$ cat src/rtl/id_ex_stage_if.sv
// ============================================================================
// Module   : id_ex_stage_if
// Purpose  : Decode-side bus for the ID/EX stage (IF/ID inputs, RF port, EX regs)
// Revision : 1.0  initial release
// ============================================================================
`default_nettype none

interface id_ex_stage_if;
  logic        if_valid;
  logic [31:0] if_instr;
  logic [31:0] if_pc4;
  logic        flush;
  logic [4:0]  rs_addr;
  logic [4:0]  rt_addr;
  logic [31:0] rs_data;
  logic [31:0] rt_data;
  logic        stall_out;
  logic        ex_valid;
  logic [31:0] ex_rs_data;
  logic [31:0] ex_rt_data;
  logic [31:0] ex_imm;
  logic [31:0] ex_pc4;
  logic [4:0]  ex_rs;
  logic [4:0]  ex_rt;
  logic [4:0]  ex_dst;
  logic [4:0]  ex_shamt;
  logic [2:0]  ex_alu_op;
  logic        ex_alu_src;
  logic        ex_mem_read;
  logic        ex_mem_write;
  logic        ex_reg_write;
  logic        ex_mem_to_reg;
  logic        ex_branch;

  modport master (
    output if_valid, if_instr, if_pc4, flush, rs_data, rt_data,
    input  rs_addr, rt_addr, stall_out, ex_valid, ex_rs_data, ex_rt_data,
           ex_imm, ex_pc4, ex_rs, ex_rt, ex_dst, ex_shamt, ex_alu_op,
           ex_alu_src, ex_mem_read, ex_mem_write, ex_reg_write,
           ex_mem_to_reg, ex_branch
  );

  modport slave (
    input  if_valid, if_instr, if_pc4, flush, rs_data, rt_data,
    output rs_addr, rt_addr, stall_out, ex_valid, ex_rs_data, ex_rt_data,
           ex_imm, ex_pc4, ex_rs, ex_rt, ex_dst, ex_shamt, ex_alu_op,
           ex_alu_src, ex_mem_read, ex_mem_write, ex_reg_write,
           ex_mem_to_reg, ex_branch
  );
endinterface

`default_nettype wire

$ cat src/rtl/id_ex_stage.sv
// ============================================================================
// Module   : id_ex_stage
// Purpose  : MIPS decode stage + ID/EX register with load-use stall and flush
// Revision : 1.0  initial release
// ============================================================================
`default_nettype none

module id_ex_stage (
  input  wire logic    clk,
  input  wire logic    reset,
  id_ex_stage_if.slave bus
);

  localparam logic [5:0] c_OP_RTYPE = 6'h00;
  localparam logic [5:0] c_OP_ADDI  = 6'h08;
  localparam logic [5:0] c_OP_SLTI  = 6'h0A;
  localparam logic [5:0] c_OP_ANDI  = 6'h0C;
  localparam logic [5:0] c_OP_ORI   = 6'h0D;
  localparam logic [5:0] c_OP_LUI   = 6'h0F;
  localparam logic [5:0] c_OP_LW    = 6'h23;
  localparam logic [5:0] c_OP_SW    = 6'h2B;
  localparam logic [5:0] c_OP_BEQ   = 6'h04;

  localparam logic [5:0] c_FN_ADD = 6'h20;
  localparam logic [5:0] c_FN_SUB = 6'h22;
  localparam logic [5:0] c_FN_AND = 6'h24;
  localparam logic [5:0] c_FN_OR  = 6'h25;
  localparam logic [5:0] c_FN_SLT = 6'h2A;
  localparam logic [5:0] c_FN_SLL = 6'h00;
  localparam logic [5:0] c_FN_SRL = 6'h02;

  localparam logic [2:0] c_ALU_ADD = 3'd0;
  localparam logic [2:0] c_ALU_SUB = 3'd1;
  localparam logic [2:0] c_ALU_AND = 3'd2;
  localparam logic [2:0] c_ALU_OR  = 3'd3;
  localparam logic [2:0] c_ALU_SLT = 3'd4;
  localparam logic [2:0] c_ALU_SLL = 3'd5;
  localparam logic [2:0] c_ALU_SRL = 3'd6;
  localparam logic [2:0] c_ALU_LUI = 3'd7;

  logic [5:0]  w_opcode;
  logic [5:0]  w_funct;
  logic [4:0]  w_rs;
  logic [4:0]  w_rt;
  logic        w_ok;
  logic [2:0]  w_alu_op;
  logic        w_alu_src;
  logic        w_mem_read;
  logic        w_mem_write;
  logic        w_reg_write;
  logic        w_mem_to_reg;
  logic        w_branch;
  logic        w_zext;
  logic        w_uses_rs;
  logic        w_uses_rt;
  logic [4:0]  w_dst;
  logic [31:0] w_imm;
  logic        w_stall;
  logic        w_load;

  logic        r_valid;
  logic [31:0] r_rs_data;
  logic [31:0] r_rt_data;
  logic [31:0] r_imm;
  logic [31:0] r_pc4;
  logic [4:0]  r_rs;
  logic [4:0]  r_rt;
  logic [4:0]  r_dst;
  logic [4:0]  r_shamt;
  logic [2:0]  r_alu_op;
  logic        r_alu_src;
  logic        r_mem_read;
  logic        r_mem_write;
  logic        r_reg_write;
  logic        r_mem_to_reg;
  logic        r_branch;

  assign w_opcode = bus.if_instr[31:26];
  assign w_funct  = bus.if_instr[5:0];
  assign w_rs     = bus.if_instr[25:21];
  assign w_rt     = bus.if_instr[20:16];

  always_comb begin
    w_ok         = 1'b1;
    w_alu_op     = c_ALU_ADD;
    w_alu_src    = 1'b0;
    w_mem_read   = 1'b0;
    w_mem_write  = 1'b0;
    w_reg_write  = 1'b0;
    w_mem_to_reg = 1'b0;
    w_branch     = 1'b0;
    w_zext       = 1'b0;
    w_uses_rs    = 1'b1;
    w_uses_rt    = 1'b0;
    w_dst        = w_rt;
    case (w_opcode)
      c_OP_RTYPE: begin
        w_dst       = bus.if_instr[15:11];
        w_reg_write = 1'b1;
        w_uses_rt   = 1'b1;
        case (w_funct)
          c_FN_ADD: w_alu_op = c_ALU_ADD;
          c_FN_SUB: w_alu_op = c_ALU_SUB;
          c_FN_AND: w_alu_op = c_ALU_AND;
          c_FN_OR:  w_alu_op = c_ALU_OR;
          c_FN_SLT: w_alu_op = c_ALU_SLT;
          c_FN_SLL: begin w_alu_op = c_ALU_SLL; w_uses_rs = 1'b0; end
          c_FN_SRL: begin w_alu_op = c_ALU_SRL; w_uses_rs = 1'b0; end
          default:  w_ok = 1'b0;
        endcase
      end
      c_OP_ADDI: begin w_alu_src = 1'b1; w_reg_write = 1'b1; end
      c_OP_ANDI: begin w_alu_op = c_ALU_AND; w_alu_src = 1'b1; w_reg_write = 1'b1; w_zext = 1'b1; end
      c_OP_ORI:  begin w_alu_op = c_ALU_OR;  w_alu_src = 1'b1; w_reg_write = 1'b1; w_zext = 1'b1; end
      c_OP_SLTI: begin w_alu_op = c_ALU_SLT; w_alu_src = 1'b1; w_reg_write = 1'b1; end
      c_OP_LUI:  begin w_alu_op = c_ALU_LUI; w_alu_src = 1'b1; w_reg_write = 1'b1; w_uses_rs = 1'b0; end
      c_OP_LW: begin
        w_alu_src    = 1'b1;
        w_mem_read   = 1'b1;
        w_mem_to_reg = 1'b1;
        w_reg_write  = 1'b1;
      end
      c_OP_SW: begin w_alu_src = 1'b1; w_mem_write = 1'b1; w_uses_rt = 1'b1; end
      c_OP_BEQ: begin w_alu_op = c_ALU_SUB; w_branch = 1'b1; w_uses_rt = 1'b1; end
      default: w_ok = 1'b0;
    endcase
    // Unsupported words become bubbles and therefore must never request a stall.
    if (!w_ok) begin
      w_uses_rs = 1'b0;
      w_uses_rt = 1'b0;
    end
    if (w_dst == 5'd0) begin
      w_reg_write = 1'b0;
    end
  end

  assign w_imm = w_zext ? {16'h0000, bus.if_instr[15:0]}
                        : {{16{bus.if_instr[15]}}, bus.if_instr[15:0]};

  assign w_stall = bus.if_valid & ~bus.flush & r_valid & r_mem_read & (r_dst != 5'd0) &
                   ((w_uses_rs & (r_dst == w_rs)) | (w_uses_rt & (r_dst == w_rt)));

  assign w_load = bus.if_valid & ~bus.flush & ~w_stall & w_ok;

  // Every field is zeroed on a bubble so a dead EX slot is fully quiet.
  always_ff @(posedge clk or posedge reset) begin
    if (reset) begin
      r_valid      <= 1'b0;
      r_rs_data    <= '0;
      r_rt_data    <= '0;
      r_imm        <= '0;
      r_pc4        <= '0;
      r_rs         <= '0;
      r_rt         <= '0;
      r_dst        <= '0;
      r_shamt      <= '0;
      r_alu_op     <= '0;
      r_alu_src    <= 1'b0;
      r_mem_read   <= 1'b0;
      r_mem_write  <= 1'b0;
      r_reg_write  <= 1'b0;
      r_mem_to_reg <= 1'b0;
      r_branch     <= 1'b0;
    end else begin
      r_valid      <= w_load;
      r_rs_data    <= w_load ? bus.rs_data : '0;
      r_rt_data    <= w_load ? bus.rt_data : '0;
      r_imm        <= w_load ? w_imm : '0;
      r_pc4        <= w_load ? bus.if_pc4 : '0;
      r_rs         <= w_load ? w_rs : '0;
      r_rt         <= w_load ? w_rt : '0;
      r_dst        <= w_load ? w_dst : '0;
      r_shamt      <= w_load ? bus.if_instr[10:6] : '0;
      r_alu_op     <= w_load ? w_alu_op : '0;
      r_alu_src    <= w_load & w_alu_src;
      r_mem_read   <= w_load & w_mem_read;
      r_mem_write  <= w_load & w_mem_write;
      r_reg_write  <= w_load & w_reg_write;
      r_mem_to_reg <= w_load & w_mem_to_reg;
      r_branch     <= w_load & w_branch;
    end
  end

  assign bus.rs_addr       = w_rs;
  assign bus.rt_addr       = w_rt;
  assign bus.stall_out     = w_stall;
  assign bus.ex_valid      = r_valid;
  assign bus.ex_rs_data    = r_rs_data;
  assign bus.ex_rt_data    = r_rt_data;
  assign bus.ex_imm        = r_imm;
  assign bus.ex_pc4        = r_pc4;
  assign bus.ex_rs         = r_rs;
  assign bus.ex_rt         = r_rt;
  assign bus.ex_dst        = r_dst;
  assign bus.ex_shamt      = r_shamt;
  assign bus.ex_alu_op     = r_alu_op;
  assign bus.ex_alu_src    = r_alu_src;
  assign bus.ex_mem_read   = r_mem_read;
  assign bus.ex_mem_write  = r_mem_write;
  assign bus.ex_reg_write  = r_reg_write;
  assign bus.ex_mem_to_reg = r_mem_to_reg;
  assign bus.ex_branch     = r_branch;

endmodule

`default_nettype wire

$ cat src/flat_wrapper.sv
// flat-port wrapper written by rule: the top's interface ports become plain ports
module id_ex_stage_flat 
  (clk, reset, bus_if_valid, bus_if_instr, bus_if_pc4, bus_flush, bus_rs_data, bus_rt_data, bus_rs_addr, bus_rt_addr, bus_stall_out, bus_ex_valid, bus_ex_rs_data, bus_ex_rt_data, bus_ex_imm, bus_ex_pc4, bus_ex_rs, bus_ex_rt, bus_ex_dst, bus_ex_shamt, bus_ex_alu_op, bus_ex_alu_src, bus_ex_mem_read, bus_ex_mem_write, bus_ex_reg_write, bus_ex_mem_to_reg, bus_ex_branch);
  id_ex_stage_if bus_i ();
  input  wire logic clk;
  input  wire logic reset;
  input wire logic [$bits(bus_i.if_valid)-1:0] bus_if_valid;
  input wire logic [$bits(bus_i.if_instr)-1:0] bus_if_instr;
  input wire logic [$bits(bus_i.if_pc4)-1:0] bus_if_pc4;
  input wire logic [$bits(bus_i.flush)-1:0] bus_flush;
  input wire logic [$bits(bus_i.rs_data)-1:0] bus_rs_data;
  input wire logic [$bits(bus_i.rt_data)-1:0] bus_rt_data;
  output wire logic [$bits(bus_i.rs_addr)-1:0] bus_rs_addr;
  output wire logic [$bits(bus_i.rt_addr)-1:0] bus_rt_addr;
  output wire logic [$bits(bus_i.stall_out)-1:0] bus_stall_out;
  output wire logic [$bits(bus_i.ex_valid)-1:0] bus_ex_valid;
  output wire logic [$bits(bus_i.ex_rs_data)-1:0] bus_ex_rs_data;
  output wire logic [$bits(bus_i.ex_rt_data)-1:0] bus_ex_rt_data;
  output wire logic [$bits(bus_i.ex_imm)-1:0] bus_ex_imm;
  output wire logic [$bits(bus_i.ex_pc4)-1:0] bus_ex_pc4;
  output wire logic [$bits(bus_i.ex_rs)-1:0] bus_ex_rs;
  output wire logic [$bits(bus_i.ex_rt)-1:0] bus_ex_rt;
  output wire logic [$bits(bus_i.ex_dst)-1:0] bus_ex_dst;
  output wire logic [$bits(bus_i.ex_shamt)-1:0] bus_ex_shamt;
  output wire logic [$bits(bus_i.ex_alu_op)-1:0] bus_ex_alu_op;
  output wire logic [$bits(bus_i.ex_alu_src)-1:0] bus_ex_alu_src;
  output wire logic [$bits(bus_i.ex_mem_read)-1:0] bus_ex_mem_read;
  output wire logic [$bits(bus_i.ex_mem_write)-1:0] bus_ex_mem_write;
  output wire logic [$bits(bus_i.ex_reg_write)-1:0] bus_ex_reg_write;
  output wire logic [$bits(bus_i.ex_mem_to_reg)-1:0] bus_ex_mem_to_reg;
  output wire logic [$bits(bus_i.ex_branch)-1:0] bus_ex_branch;
  assign bus_i.if_valid = bus_if_valid;
  assign bus_i.if_instr = bus_if_instr;
  assign bus_i.if_pc4 = bus_if_pc4;
  assign bus_i.flush = bus_flush;
  assign bus_i.rs_data = bus_rs_data;
  assign bus_i.rt_data = bus_rt_data;
  assign bus_rs_addr = bus_i.rs_addr;
  assign bus_rt_addr = bus_i.rt_addr;
  assign bus_stall_out = bus_i.stall_out;
  assign bus_ex_valid = bus_i.ex_valid;
  assign bus_ex_rs_data = bus_i.ex_rs_data;
  assign bus_ex_rt_data = bus_i.ex_rt_data;
  assign bus_ex_imm = bus_i.ex_imm;
  assign bus_ex_pc4 = bus_i.ex_pc4;
  assign bus_ex_rs = bus_i.ex_rs;
  assign bus_ex_rt = bus_i.ex_rt;
  assign bus_ex_dst = bus_i.ex_dst;
  assign bus_ex_shamt = bus_i.ex_shamt;
  assign bus_ex_alu_op = bus_i.ex_alu_op;
  assign bus_ex_alu_src = bus_i.ex_alu_src;
  assign bus_ex_mem_read = bus_i.ex_mem_read;
  assign bus_ex_mem_write = bus_i.ex_mem_write;
  assign bus_ex_reg_write = bus_i.ex_reg_write;
  assign bus_ex_mem_to_reg = bus_i.ex_mem_to_reg;
  assign bus_ex_branch = bus_i.ex_branch;
  id_ex_stage u_core (.clk(clk), .reset(reset), .bus(bus_i));
endmodule
$ cat config.mk
export PLATFORM = asap7
export DESIGN_NAME = id_ex_stage_flat
export DESIGN_NICKNAME = d
export VERILOG_FILES = /design/src/rtl/id_ex_stage_if.sv /design/src/rtl/id_ex_stage.sv /design/src/flat_wrapper.sv
export SDC_FILE = /design/constraint.sdc
export NUM_CORES = 1
export LEC_CHECK = 0
export ABC_AREA = 1
export BUFFER_PORTS_ARGS = -buffer_cell BUFx2_ASAP7_75t_R
export CELL_PAD_IN_SITES_DETAIL_PLACEMENT = 2
export CELL_PAD_IN_SITES_GLOBAL_PLACEMENT = 2
export CORE_MARGIN = 3
export CORE_UTILIZATION = 34
export CORNER = TC
export DETAILED_ROUTE_END_ITERATION = 7
export PLACE_DENSITY = 0.86
export SLEW_MARGIN = 0
export SYNTH_ARGS = -nofsm -noshare
export SYNTH_HDL_FRONTEND = slang
export SYNTH_SLANG_ARGS = --single-unit
export TNS_END_PERCENT = 1
$ cat constraint.sdc
# times in ps, capacitances in fF
create_clock -name clk -period 1060 [get_ports clk]
set_input_delay 159 -clock clk [delete_from_list [all_inputs] [get_ports clk]]
set_output_delay 159 -clock clk [all_outputs]
set_load 2 [all_outputs]
Word level (Yosys, flattened, before mapping) --
Index checks and enable logic that the tools add are counted.
Storage, ports and cells: register bits 157, input bits 132, word-level logic and storage cells 86
Operators by class: equality and inequality tests 16, muxes and demuxes 27, bitwise logic cells 17, reductions and logical operators 11
Operators with widths (count):
- $mux 32 | 5
- $eq 6x6->1 const B | 7
- $pmux 3 s6 | 2
- $eq 6x4->1 const B | 5
- $mux 5 | 5
- $reduce_or 7->1 | 3
- $and 1x1->1 | 14
- $logic_not 6->1 | 2
- $mux 1 | 12
- $eq 5x5->1 | 2
- $reduce_or 8->1 | 1
- $eq 6x2->1 const B | 1
- $eq 6x3->1 const B | 1
- $logic_not 5->1 | 1
- $reduce_bool 5->1 | 1
- $pmux 1 s2 | 2
- $reduce_or 2->1 | 2
- $mux 3 | 1
- $reduce_or 3->1 | 1
- $not 1->1 | 2
- $or 1x1->1 | 1

Depth between registers and ports, before layout --
Gate-level depths: netlist of run 1.
word-level depth 12, mapped depth 11, depth with buffers taken out 9

Worst setup path before layout of run 1 --
Ideal clock, no wire load.
kind input port to output port, start point in bus_if_instr[29], end point out bus_stall_out, data arrival time 307.1 ps, data required time 901.0 ps, slack 593.9 ps, stages 8, buffers on the path 1, path through BUFx6f > OR2x6 > NOR2x2 > INVx2 > NAND2x1 > AOI21x1 > OAI21x1 > AOI21x1
Between the ends: longest elaborated chain between the ends 7
RTL lines:
- from (decl) | line flat_wrapper.sv:8 | input wire logic [$bits(bus_i.if_instr)-1:0] bus_if_instr;
- $eq 6x4->1, or another cell as far along | line id_ex_stage.sv:96 | case (w_opcode)
- $reduce_or 8->1 (no source line) or $reduce_or 3->1 (tied branches)
- $pmux 1 s2 or $mux 1 (tied branches) | line id_ex_stage.sv:96
- $mux 1 | line id_ex_stage.sv:128 | if (!w_ok) begin
- $and 1x1->1 | line id_ex_stage.sv:141 | ((w_uses_rs & (r_dst == w_rs)) | (w_uses_rt & (r_dst == w_rt)));
- $or 1x1->1 (*) | line id_ex_stage.sv:141
- $and 1x1->1 (*) | line id_ex_stage.sv:140 | assign w_stall = bus.if_valid & ~bus.flush & r_valid & r_mem_read & (r_dst != 5'd0) &
- to (decl) | line flat_wrapper.sv:15 | output wire logic [$bits(bus_i.stall_out)-1:0] bus_stall_out;
Every way passes the cells marked *; elsewhere a longest branch is shown, timed or not.

Final worst setup path of run 1 --
Ends and elaborated chain as after synthesis.

==> flow_summary_export.csv, run 1 <==
group,metric,value,unit
place,dpl.hpwl,2.63,mm
drt,routed-wl-m4,542,µm
setup_path,worst_setup_path_end_kind,"primary output",
timing,tightest_slew,235,ps
power_and_ir_drop,switchingPower,0.0000917,W
die,initial_utilization,34.6,%
timing,fin_crit,539,ps
clock_tree,postCtsResizedCells,0,
worst_hold_path,hp-class,"in -> reg",
place,placed_area,127,µm²
timing,min_period_over_period,50.8,%
drt,wl,3.10,mm
grt,overflow,0,
cells_and_area,final_core_util,45.3,%
timing,finalSetupViolCount,0,
logic_synthesis,ys_seq_area_share,51.3,%
setup_path,worstPathArrival,380,ps
drt,drt-m2-wl,849,µm
power_and_ir_drop,power_density,2060,mW/mm²
drt,wire_per_inst,2.50,µm
die,rows,63,
clock_tree,cts_setup_buffers,0,
clock_tree,clock-root-buffer,"BUFx4",
timing,finalClockSkew,6.47,ps
timing,slew_violations,0,
die,core_area,293,µm²
die,die_w,23.3,µm
clock_tree,clk_path_buf_depth,2,
logic_synthesis,async_flop_share,100,%
logic_synthesis,synth_cells,691,
logic_synthesis,synthTopCellsByArea,"DFFASRHQNx1, NOR2x2, INVx1, BUFx12f, BUFx2",
die,die_area,541,µm²
cells_and_area,antennaDiodeCount,0,
timing,hold_viol,0,
cells_and_area,drive_above_1_share,44.9,%
power_and_ir_drop,combPwrFrac,15.5,%
logic_synthesis,yosys.area.top_type,"DFFASRHQNx1",
clock_tree,clk_latency,85,ps
grt,grt_pass1_vias,6989,
drt,vias,6569,
cells_and_area,design_area,133,µm²
outcome,outcome,"complete, no violations",
power_and_ir_drop,switching_share,33.5,%
setup_path,cp.required,901,ps
drt,first_pass_iters,4,
setup_path,cp_max_fo,15,
logic_synthesis,netlist_area,101,µm²
drt,drt-initial-drc-count,111,
clock_tree,cts_hold_buffers,0,
die,io_pins,301,
timing,max_freq,1860,MHz
run,max_cap_viol_count,0,
logic_synthesis,synth_seq_cells,137,
drt,vias_per_cell,5.30,
setup_path,startpoint_type,"primary input",
setup_path,crit_type,"in -> out",
power_and_ir_drop,power,0.000274,W
grt,grt_pass1_wl,4.46,mm
die,die_h,23.3,µm
cells_and_area,area_delta_synth_final,31.0,%
timing,slew_headroom,26.4,%
timing,tns,0,ps
logic_synthesis,synth_most_common_cell,"INVx1",
drt,wl_m3,1.32,mm
power_and_ir_drop,seqPwrFrac,32.0,%
clock_tree,clk_pin_slew,16,ps
logic_synthesis,synth_common_cells,"INVx1, DFFASRHQNx1, NOR2x2",
clock_tree,h-tree-depth,4,
power_and_ir_drop,leakagePower,96.5,nW
timing,rsz0062_at_grt,"no",
power_and_ir_drop,p_int,0.000182,W
clock_tree,cts_buffers,17,
drt,drc_errors,0,
power_and_ir_drop,ir_drop,834,µV
logic_synthesis,synth_ff_type,"DFFASRHQNx1",
logic_synthesis,synth_cell_types,29,
power_and_ir_drop,power_frac_clock,52.5,%
cells_and_area,final_nets,1235,
logic_synthesis,synth_top_area_share,51.3,%
grt,grt_max_degree,81,
clock_tree,cts.sinks,137,
drt,ant_nets,0,
logic_synthesis,synth.avg_cell_area,0.147,µm²
logic_synthesis,yosysWarnings,1,
clock_tree,cts_tree,"built",
grt,grtUsageTotal,7.00,%
place,io_buffers,300,
place,gp_congestion,0.539,
-- final cells by class --
class,instances,area (µm²)
Fill cell,1894,160
Sequential cell,137,51.9
Multi-Input combinational cell,231,30.9
Timing Repair Buffer,305,23.2
Inverter,274,12.2
Tie cell,137,5.99
Clock buffer,20,3.92
Tap cell,126,3.67
Clock inverter,10,0.846
-- placed cells by master, fill, tap and decap left out --
master,instances
BUFx2,300
INVx1,264
DFFASRHQNx1,137
TIEHIx1,137
NOR2x2,134
NOR2x1,22
BUFx10,19
NAND2x1,18
NAND3x1,9
INVx2,8
OAI21x1,7
XNOR2x2,5
XOR2x2,5
AOI21x1,5
INVx3,5
NAND2x2,4
OR3x1,4
INVx4,4
NOR3x1,3
AND2x2,3
AND3x1,3
AO21x1,2
BUFx8,2
BUFx24,2
OR2x6,1
NAND3x2,1
OR5x1,1
NOR3x2,1
INVx8,1
AOI22x1,1
OA211x2,1
AO32x1,1
BUFx4,1
INVx5,1
INVx6,1
BUFx3,1
-- power by group through the flow --
| stage | Clock (W) | Combinational, W | Sequential, W |
|---|---|---|---|
| global route | 0.000152 | 0.0000451 | 0.0000876 |
| CTS | 0.000147 | 0.0000426 | 0.0000877 |
| finish | 0.000144 | 0.0000424 | 0.0000877 |
| floorplan | 0 | 0.0000287 | 0.0000897 |
| detailed placement | 0 | 0.0000425 | 0.0000898 |
| global placement | 0 | 0.0000418 | 0.0000897 |
-- registers in the layout (all words and copies together) (netlist names), 3 cells and up --
name and cells:
u_core.bus.ex_rs 5, u_core.bus.ex_rs_data 32, u_core.bus.ex_dst 5, u_core.bus.ex_rt 5, u_core.bus.ex_rt_data 32, u_core.bus.ex_alu_op 3, u_core.bus.ex_pc4 32, u_core.bus.ex_imm 17
-- routing by layer --
metal  part of all wire (%)  track usage, %
M7                        0               0
M6                        0               0
M5                       13            5.15
M4                       17            6.03
M3                       43            13.0
M2                       27            10.8
-- path summary, 6_finish.rpt --
check                                     start                        end  slack (ps)  cells after the start
min                              bus_if_pc4[16]      u_core.bus.ex_pc4[16]          94                      3
max                            bus_if_instr[29]              bus_stall_out         521                      9
max reg2reg                u_core.bus.ex_dst[2]      u_core.bus.ex_pc4[17]         616                      9
min reg2reg                 u_core.bus.ex_valid       u_core.bus.ex_dst[3]         149                      6
min in group asynchronous                 reset   u_core.bus.ex_rt_data[2]         101                      2
max in group asynchronous                 reset  u_core.bus.ex_rt_data[22]         779                      3
-- logic make-up (layout without fill, tap and decap cells) --
logic type	count (synthesis)	count (layout)	share of synthesized area (%)
and+or+nand+nor	204	204	26.9
buffers and inverters	322	609	18.3
xor gates and xnor gates	10	10	1.58
AOI/OAI and AO/OA	17	17	1.93
other	1	137	0.0432
DFF	137	137	51.3
-- stage by stage --
step	hold WS (ps)	cells	setup WS, ps
finish	93.6	1240	521
global route	86.9	1240	508
CTS	89.4	1238	520
detailed placement	148	1208	508
global placement	146	1208	519
floorplan	158	827	531
-- critical path: stages --
cell,delay [ps]
BUFx2,27
OR2x6,35
NOR2x2,41
INVx2,20
NAND2x1,18
AOI21x1,14
OAI21x1,23
AOI21x1,13
BUFx2,25
No activity file was read; power rests on OpenSTA's default activity.
==> run 2, diff against run 1 <==
--- a/config.mk
+++ b/config.mk
@@ -10,10 +10,10 @@
 export CELL_PAD_IN_SITES_DETAIL_PLACEMENT = 2
 export CELL_PAD_IN_SITES_GLOBAL_PLACEMENT = 2
 export CORE_MARGIN = 3
-export CORE_UTILIZATION = 34
+export CORE_UTILIZATION = 32
 export CORNER = TC
 export DETAILED_ROUTE_END_ITERATION = 7
-export PLACE_DENSITY = 0.86
+export PLACE_DENSITY = 0.82
 export SLEW_MARGIN = 0
 export SYNTH_ARGS = -nofsm -noshare
 export SYNTH_HDL_FRONTEND = slang
==> constraint.sdc (replaced) <==
# times in ps, capacitances in fF
create_clock -name clk -period 540 [get_ports clk]
set_input_delay 81 -clock clk [delete_from_list [all_inputs] [get_ports clk]]
set_output_delay 81 -clock clk [all_outputs]
set_load 2 [all_outputs]
==> flow_summary_export.csv, run 2 (same netlist as run 1, synthesis figures left out) <==
group,metric,value,unit
clock_tree,h-tree-depth,4,
clock_tree,clk_pin_slew,16,ps
drt,drt-initial-drc-count,78,
grt,grt_pass1_vias,7039,
drt,wire_per_inst,2.44,µm
cells_and_area,antennaDiodeCount,0,
clock_tree,clk_path_buf_depth,2,
timing,min_period_over_period,73.5,%
worst_hold_path,hold_path_depth,3,
grt,grtUsageTotal,6.57,%
power_and_ir_drop,p_int,0.000368,W
die,die_area,566,µm²
place,dpl.hpwl,2.66,mm
die,io_pins,301,
cells_and_area,drive_above_1_share,45.1,%
cells_and_area,final_common_cell,"BUFx2",
grt,grt_max_degree,85,
grt,overflow,0,
power_and_ir_drop,ir_drop,1990,µV
setup_path,startpoint_type,"flop",
run,max_cap_viol_count,0,
drt,drc_errors,0,
power_and_ir_drop,switchingPower,0.000186,W
timing,slew_violations,0,
setup_path,cp_max_fo,3,
setup_path,crit_type,"reg -> out",
setup_path,cp.depth,7,
power_and_ir_drop,power_density,4170,mW/mm²
cells_and_area,area_delta_synth_final,31.3,%
setup_path,cp.required,459,ps
cells_and_area,instances_no_fill,1249,
die,core_area,312,µm²
clock_tree,cts_tree,"built",
setup_path,worstPathArrival,316,ps
drt,vias,6492,
cells_and_area,design_area,133,µm²
die,initial_utilization,32.5,%
drt,wl,3.05,mm
timing,tns,0,ps
clock_tree,postCtsResizedCells,0,
place,dp_slack,112,ps
clock_tree,cts_setup_buffers,0,
clock_tree,cts_buffers,17,
drt,ant_nets,0,
power_and_ir_drop,leakagePower,95.2,nW
timing,max_freq,2520,MHz
cells_and_area,seq_area,51.9,µm²
place,placed_area,128,µm²
timing,slew_headroom,28.2,%
power_and_ir_drop,power_frac_clock,54.1,%
timing,fin_crit,397,ps
setup_path,critical_path.most_common_cell,"AOI21x1",
place,dp_cells,1217,
outcome,outcome,"complete, no violations",
drt,first_pass_iters,4,
drt,vias_per_cell,5.20,
timing,finalSetupViolCount,0,
die,rows,65,
worst_hold_path,hp-class,"in -> reg",
power_and_ir_drop,combPwrFrac,14.9,%
die,die_h,23.8,µm
timing,rsz0062_at_grt,"no",
timing,hold_viol,0,
timing,finalWorstSetupSlack,143,ps
setup_path,critical-path-top-delay-family,"flip-flops",
timing,tightest_slew,230,ps
setup_path,worst_setup_path_end_kind,"primary output",
clock_tree,clock-root-buffer,"BUFx4",
setup_path,critPathMaxStageDelay,71,ps
place,io_buffers,300,
power_and_ir_drop,switching_share,33.6,%
clock_tree,clk_latency,85,ps
clock_tree,cts.sinks,137,
setup_path,critPathBufInv,1,
setup_path,critical_path.cell_chain,"XOR2x2, NAND2x1, OR3x1, AOI21x1, OAI21x1, AOI21x1, BUFx2",
timing,finalClockSkew,6.38,ps
setup_path,cp_slowest_cell,"DFFASRHQNx1",
cells_and_area,final_nets,1238,
timing,hold_ws,14.5,ps
die,die_w,23.8,µm
cells_and_area,multi_input_area,30.9,µm²
clock_tree,cts_hold_buffers,0,
cells_and_area,final_cell_mix,"BUFx2, INVx1, DFFASRHQNx1, TIEHIx1, NOR2x2",
power_and_ir_drop,seqPwrFrac,31.0,%
grt,grt_pass1_wl,4.37,mm
setup_path,rr_worst_depth,8,
cells_and_area,nFillCells,2023,
place,gp_congestion,0.544,
run 2: changes by cell type in the layout (fill, tap and decap cells not counted):
cell          previous run  this run
INVx4                    4         7
BUFx6f                   0         2
CKINVDCx5p33             0         1
BUFx24                   2         0
BUFx8                    2         1
INVx6                    1         2
INVx3                    5         2
BUFx3                    1         5
INVx5                    1         0
BUFx10                  19        20
run 2: per-layer routing:
metal / global-route usage (%) / vias to the layer above / wire [µm]
M1: - / 2497 / -
M2: 10.3 / 3415 / 885
M3: 11.8 / 394 / 1240
M4: 5.87 / 186 / 536
M5: 4.91 / 0 / 391
M6: 0 / 0 / 0
M7: 0 / - / 0
run 2: tightest hold or removal path, delay by kind of cell:
| kind | cells | cell delay (ps) |
|---|---|---|
| buffers and inverters | 2 | 23 |
| and+or+nand+nor | 1 | 10 |
run 2: through the flow:
step                      total power [W]  utilization [%]
after floorplan                  0.000232                -
after global placement           0.000258             40.9
after detailed placement         0.000260             40.9
after CTS                        0.000562             42.7
after global routing             0.000576             42.7
final                            0.000554             42.7
run 2: layout make-up:
| type | count | area share (%) |
|---|---|---|
| clock buffers | 21 | 3.12 |
| clock inverters | 11 | 0.921 |
| inverters | 274 | 9.21 |
| multi-input cells | 231 | 23.2 |
| flip-flops and latches | 137 | 39.0 |
| well taps | 130 | 2.85 |
| tie cells | 137 | 4.51 |
| repair buffers | 308 | 17.1 |
run 2: path summary, 6_finish.rpt:
| path | start | end | slack [ps] |
|---|---|---|---|
| worst max-delay path | u_core.bus.ex_dst[3] | bus_stall_out | 143 |
| worst min-delay path | bus_if_pc4[17] | u_core.bus.ex_pc4[17] | 14 |
| worst max register to register | u_core.bus.ex_dst[3] | u_core.bus.ex_pc4[21] | 178 |
| worst min register to register | u_core.bus.ex_valid | u_core.bus.ex_dst[0] | 150 |
| max in group asynchronous | reset | u_core.bus.ex_rs_data[28] | 375 |
| min in group asynchronous | reset | u_core.bus.ex_rs_data[27] | 31 |
run 2: power groups by stage:
| stage | clock, W | sequential (W) | combinational [W] |
|---|---|---|---|
| 2_1_floorplan | 0 | 0.000176 | 0.0000563 |
| 6_report | 0.000300 | 0.000172 | 0.0000824 |
| 3_5_place_dp | 0 | 0.000176 | 0.0000833 |
| 3_3_place_gp | 0 | 0.000176 | 0.0000821 |
| 4_1_cts | 0.000307 | 0.000172 | 0.0000835 |
| 5_1_grt | 0.000316 | 0.000172 | 0.0000881 |
==> run 3, diff against run 2 <==
==> constraint.sdc (replaced) <==
# times in ps, capacitances in fF
create_clock -name clk -period 410 [get_ports clk]
set_input_delay 61.5 -clock clk [delete_from_list [all_inputs] [get_ports clk]]
set_output_delay 61.5 -clock clk [all_outputs]
set_load 2 [all_outputs]
==> flow_summary_export.csv, run 3 (same netlist as run 1, synthesis figures left out) <==
group,metric,value,unit
clock_tree,h-tree-depth,4,
cells_and_area,antennaDiodeCount,0,
worst_hold_path,hp-class,"in -> async",
drt,vias,7138,
place,gp_congestion,0.540,
cells_and_area,design_area,141,µm²
die,die_h,23.8,µm
setup_path,cp_max_fo,3,
grt,overflow,0,
cells_and_area,drive_above_1_share,49.8,%
die,die_w,23.8,µm
clock_tree,clk_path_buf_depth,2,
setup_path,worstPathArrival,313,ps
drt,wl,3.43,mm
cells_and_area,final_common_cell,"BUFx2",
die,initial_utilization,32.5,%
drt,ant_nets,0,
timing,rsz0062_at_grt,"no",
outcome,outcome,"complete, no violations",
drt,vias_per_cell,5.28,
clock_tree,clock-root-buffer,"BUFx4",
timing,fin_crit,374,ps
timing,tns,0,ps
power_and_ir_drop,leakagePower,103,nW
drt,drc_errors,0,
place,dpl.hpwl,2.61,mm
drt,first_pass_iters,4,
setup_path,startpoint_type,"flop",
drt,wire_per_inst,2.54,µm
run,max_cap_viol_count,0,
setup_path,crit_type,"reg -> out",
timing,hold_viol,0,
die,io_pins,301,
timing,finalClockSkew,6.04,ps
clock_tree,cts_buffers,17,
clock_tree,cts.sinks,137,
grt,grt_pass1_vias,7601,
timing,finalWorstSetupSlack,36.0,ps
clock_tree,clk_pin_slew,15,ps
cells_and_area,nFillCells,2095,
timing,tightest_slew,181,ps
cells_and_area,multi_input_area,30.9,µm²
grt,grt_pass1_wl,4.91,mm
setup_path,worst_setup_path_end_kind,"primary output",
setup_path,rr_worst_depth,8,
cells_and_area,seq_area,51.9,µm²
timing,max_freq,2670,MHz
timing,slew_violations,0,
place,dp_cells,1219,
cells_and_area,area_delta_synth_final,38.9,%
clock_tree,cts_tree,"built",
timing,min_period_over_period,91.2,%
die,die_area,566,µm²
timing,slew_headroom,43.5,%
clock_tree,clk_latency,84,ps
setup_path,cp.required,349,ps
die,core_area,312,µm²
timing,hold_ws,5.56,ps
cells_and_area,instances_no_fill,1353,
place,dp_slack,49.2,ps
grt,grtUsageTotal,7.30,%
drt,drt-initial-drc-count,64,
power_and_ir_drop,ir_drop,2990,µV
grt,grt_max_degree,65,
timing,finalSetupViolCount,0,
cells_and_area,final_cell_mix,"BUFx2, INVx1, DFFASRHQNx1, TIEHIx1, NOR2x2",
place,io_buffers,300,
cells_and_area,final_nets,1343,
place,placed_area,128,µm²
power_and_ir_drop,power_density,5360,mW/mm²
die,rows,65,
clock_tree,postCtsResizedCells,0,
==> run 3: stage by stage <==
stage	utilization (%)	total power, W
3_3_place_gp	41.1	0.000341
6_report	45.1	0.000754
4_1_cts	45.1	0.000761
5_1_grt	45.1	0.000781
3_5_place_dp	41.1	0.000342
2_1_floorplan	-	0.000306
==> run 3: layout make-up <==
class,instances,share of cell area [%]
Sequential cell,137,36.9
Inverter,274,8.70
Clock buffer,23,3.22
Tap cell,130,2.69
Tie cell,137,4.26
Clock inverter,8,0.487
Timing Repair Buffer,413,21.8
Multi-Input combinational cell,231,21.9
==> run 3: where the power goes <==
group          internal (W)  total [W]  switching (W)
sequential         0.000225   0.000227     0.00000183
combinational     0.0000501   0.000128      0.0000783
clock              0.000236   0.000399       0.000163
==> run 3: path summary, 6_finish.rpt <==
kind | from | to | slack, ps
min in group clk | bus_if_instr[15] | u_core.bus.ex_imm[30] | 7
hold / removal | reset | u_core.bus.ex_rt_data[25] | 6
setup reg to reg | u_core.bus.ex_dst[3] | u_core.bus.ex_pc4[5] | 79
max in group asynchronous | reset | u_core.bus.ex_imm[11] | 296
hold reg to reg | u_core.bus.ex_valid | u_core.bus.ex_mem_read | 166
setup / recovery | u_core.bus.ex_dst[3] | bus_stall_out | 36
==> run 3: critical path: stages, from the launching register on <==
cell	delay (ps)
DFFASRHQNx1	72
XOR2x2	42
NAND2x1	8
OR3x1	33
AOI21x1	16
OAI21x1	18
AOI21x1	15
BUFx2	24
==> run 3: metal layers <==
metal	wire length (µm)	part of all wire [%]	global-route usage, %	vias up
M4	510	15	5.41	172
M1	-	-	-	2707
M6	0	0	0	0
M5	324	9.4	3.98	0
M2	1050	31	12.3	3809
M7	0	0	0	-
M3	1550	45	14.4	450
==> run 3: what timing repair did <==
action                    in CTS  in global routing
setup buffers                  0                  0
hold endpoints to repair     103                  0
hold buffers                 103                  0
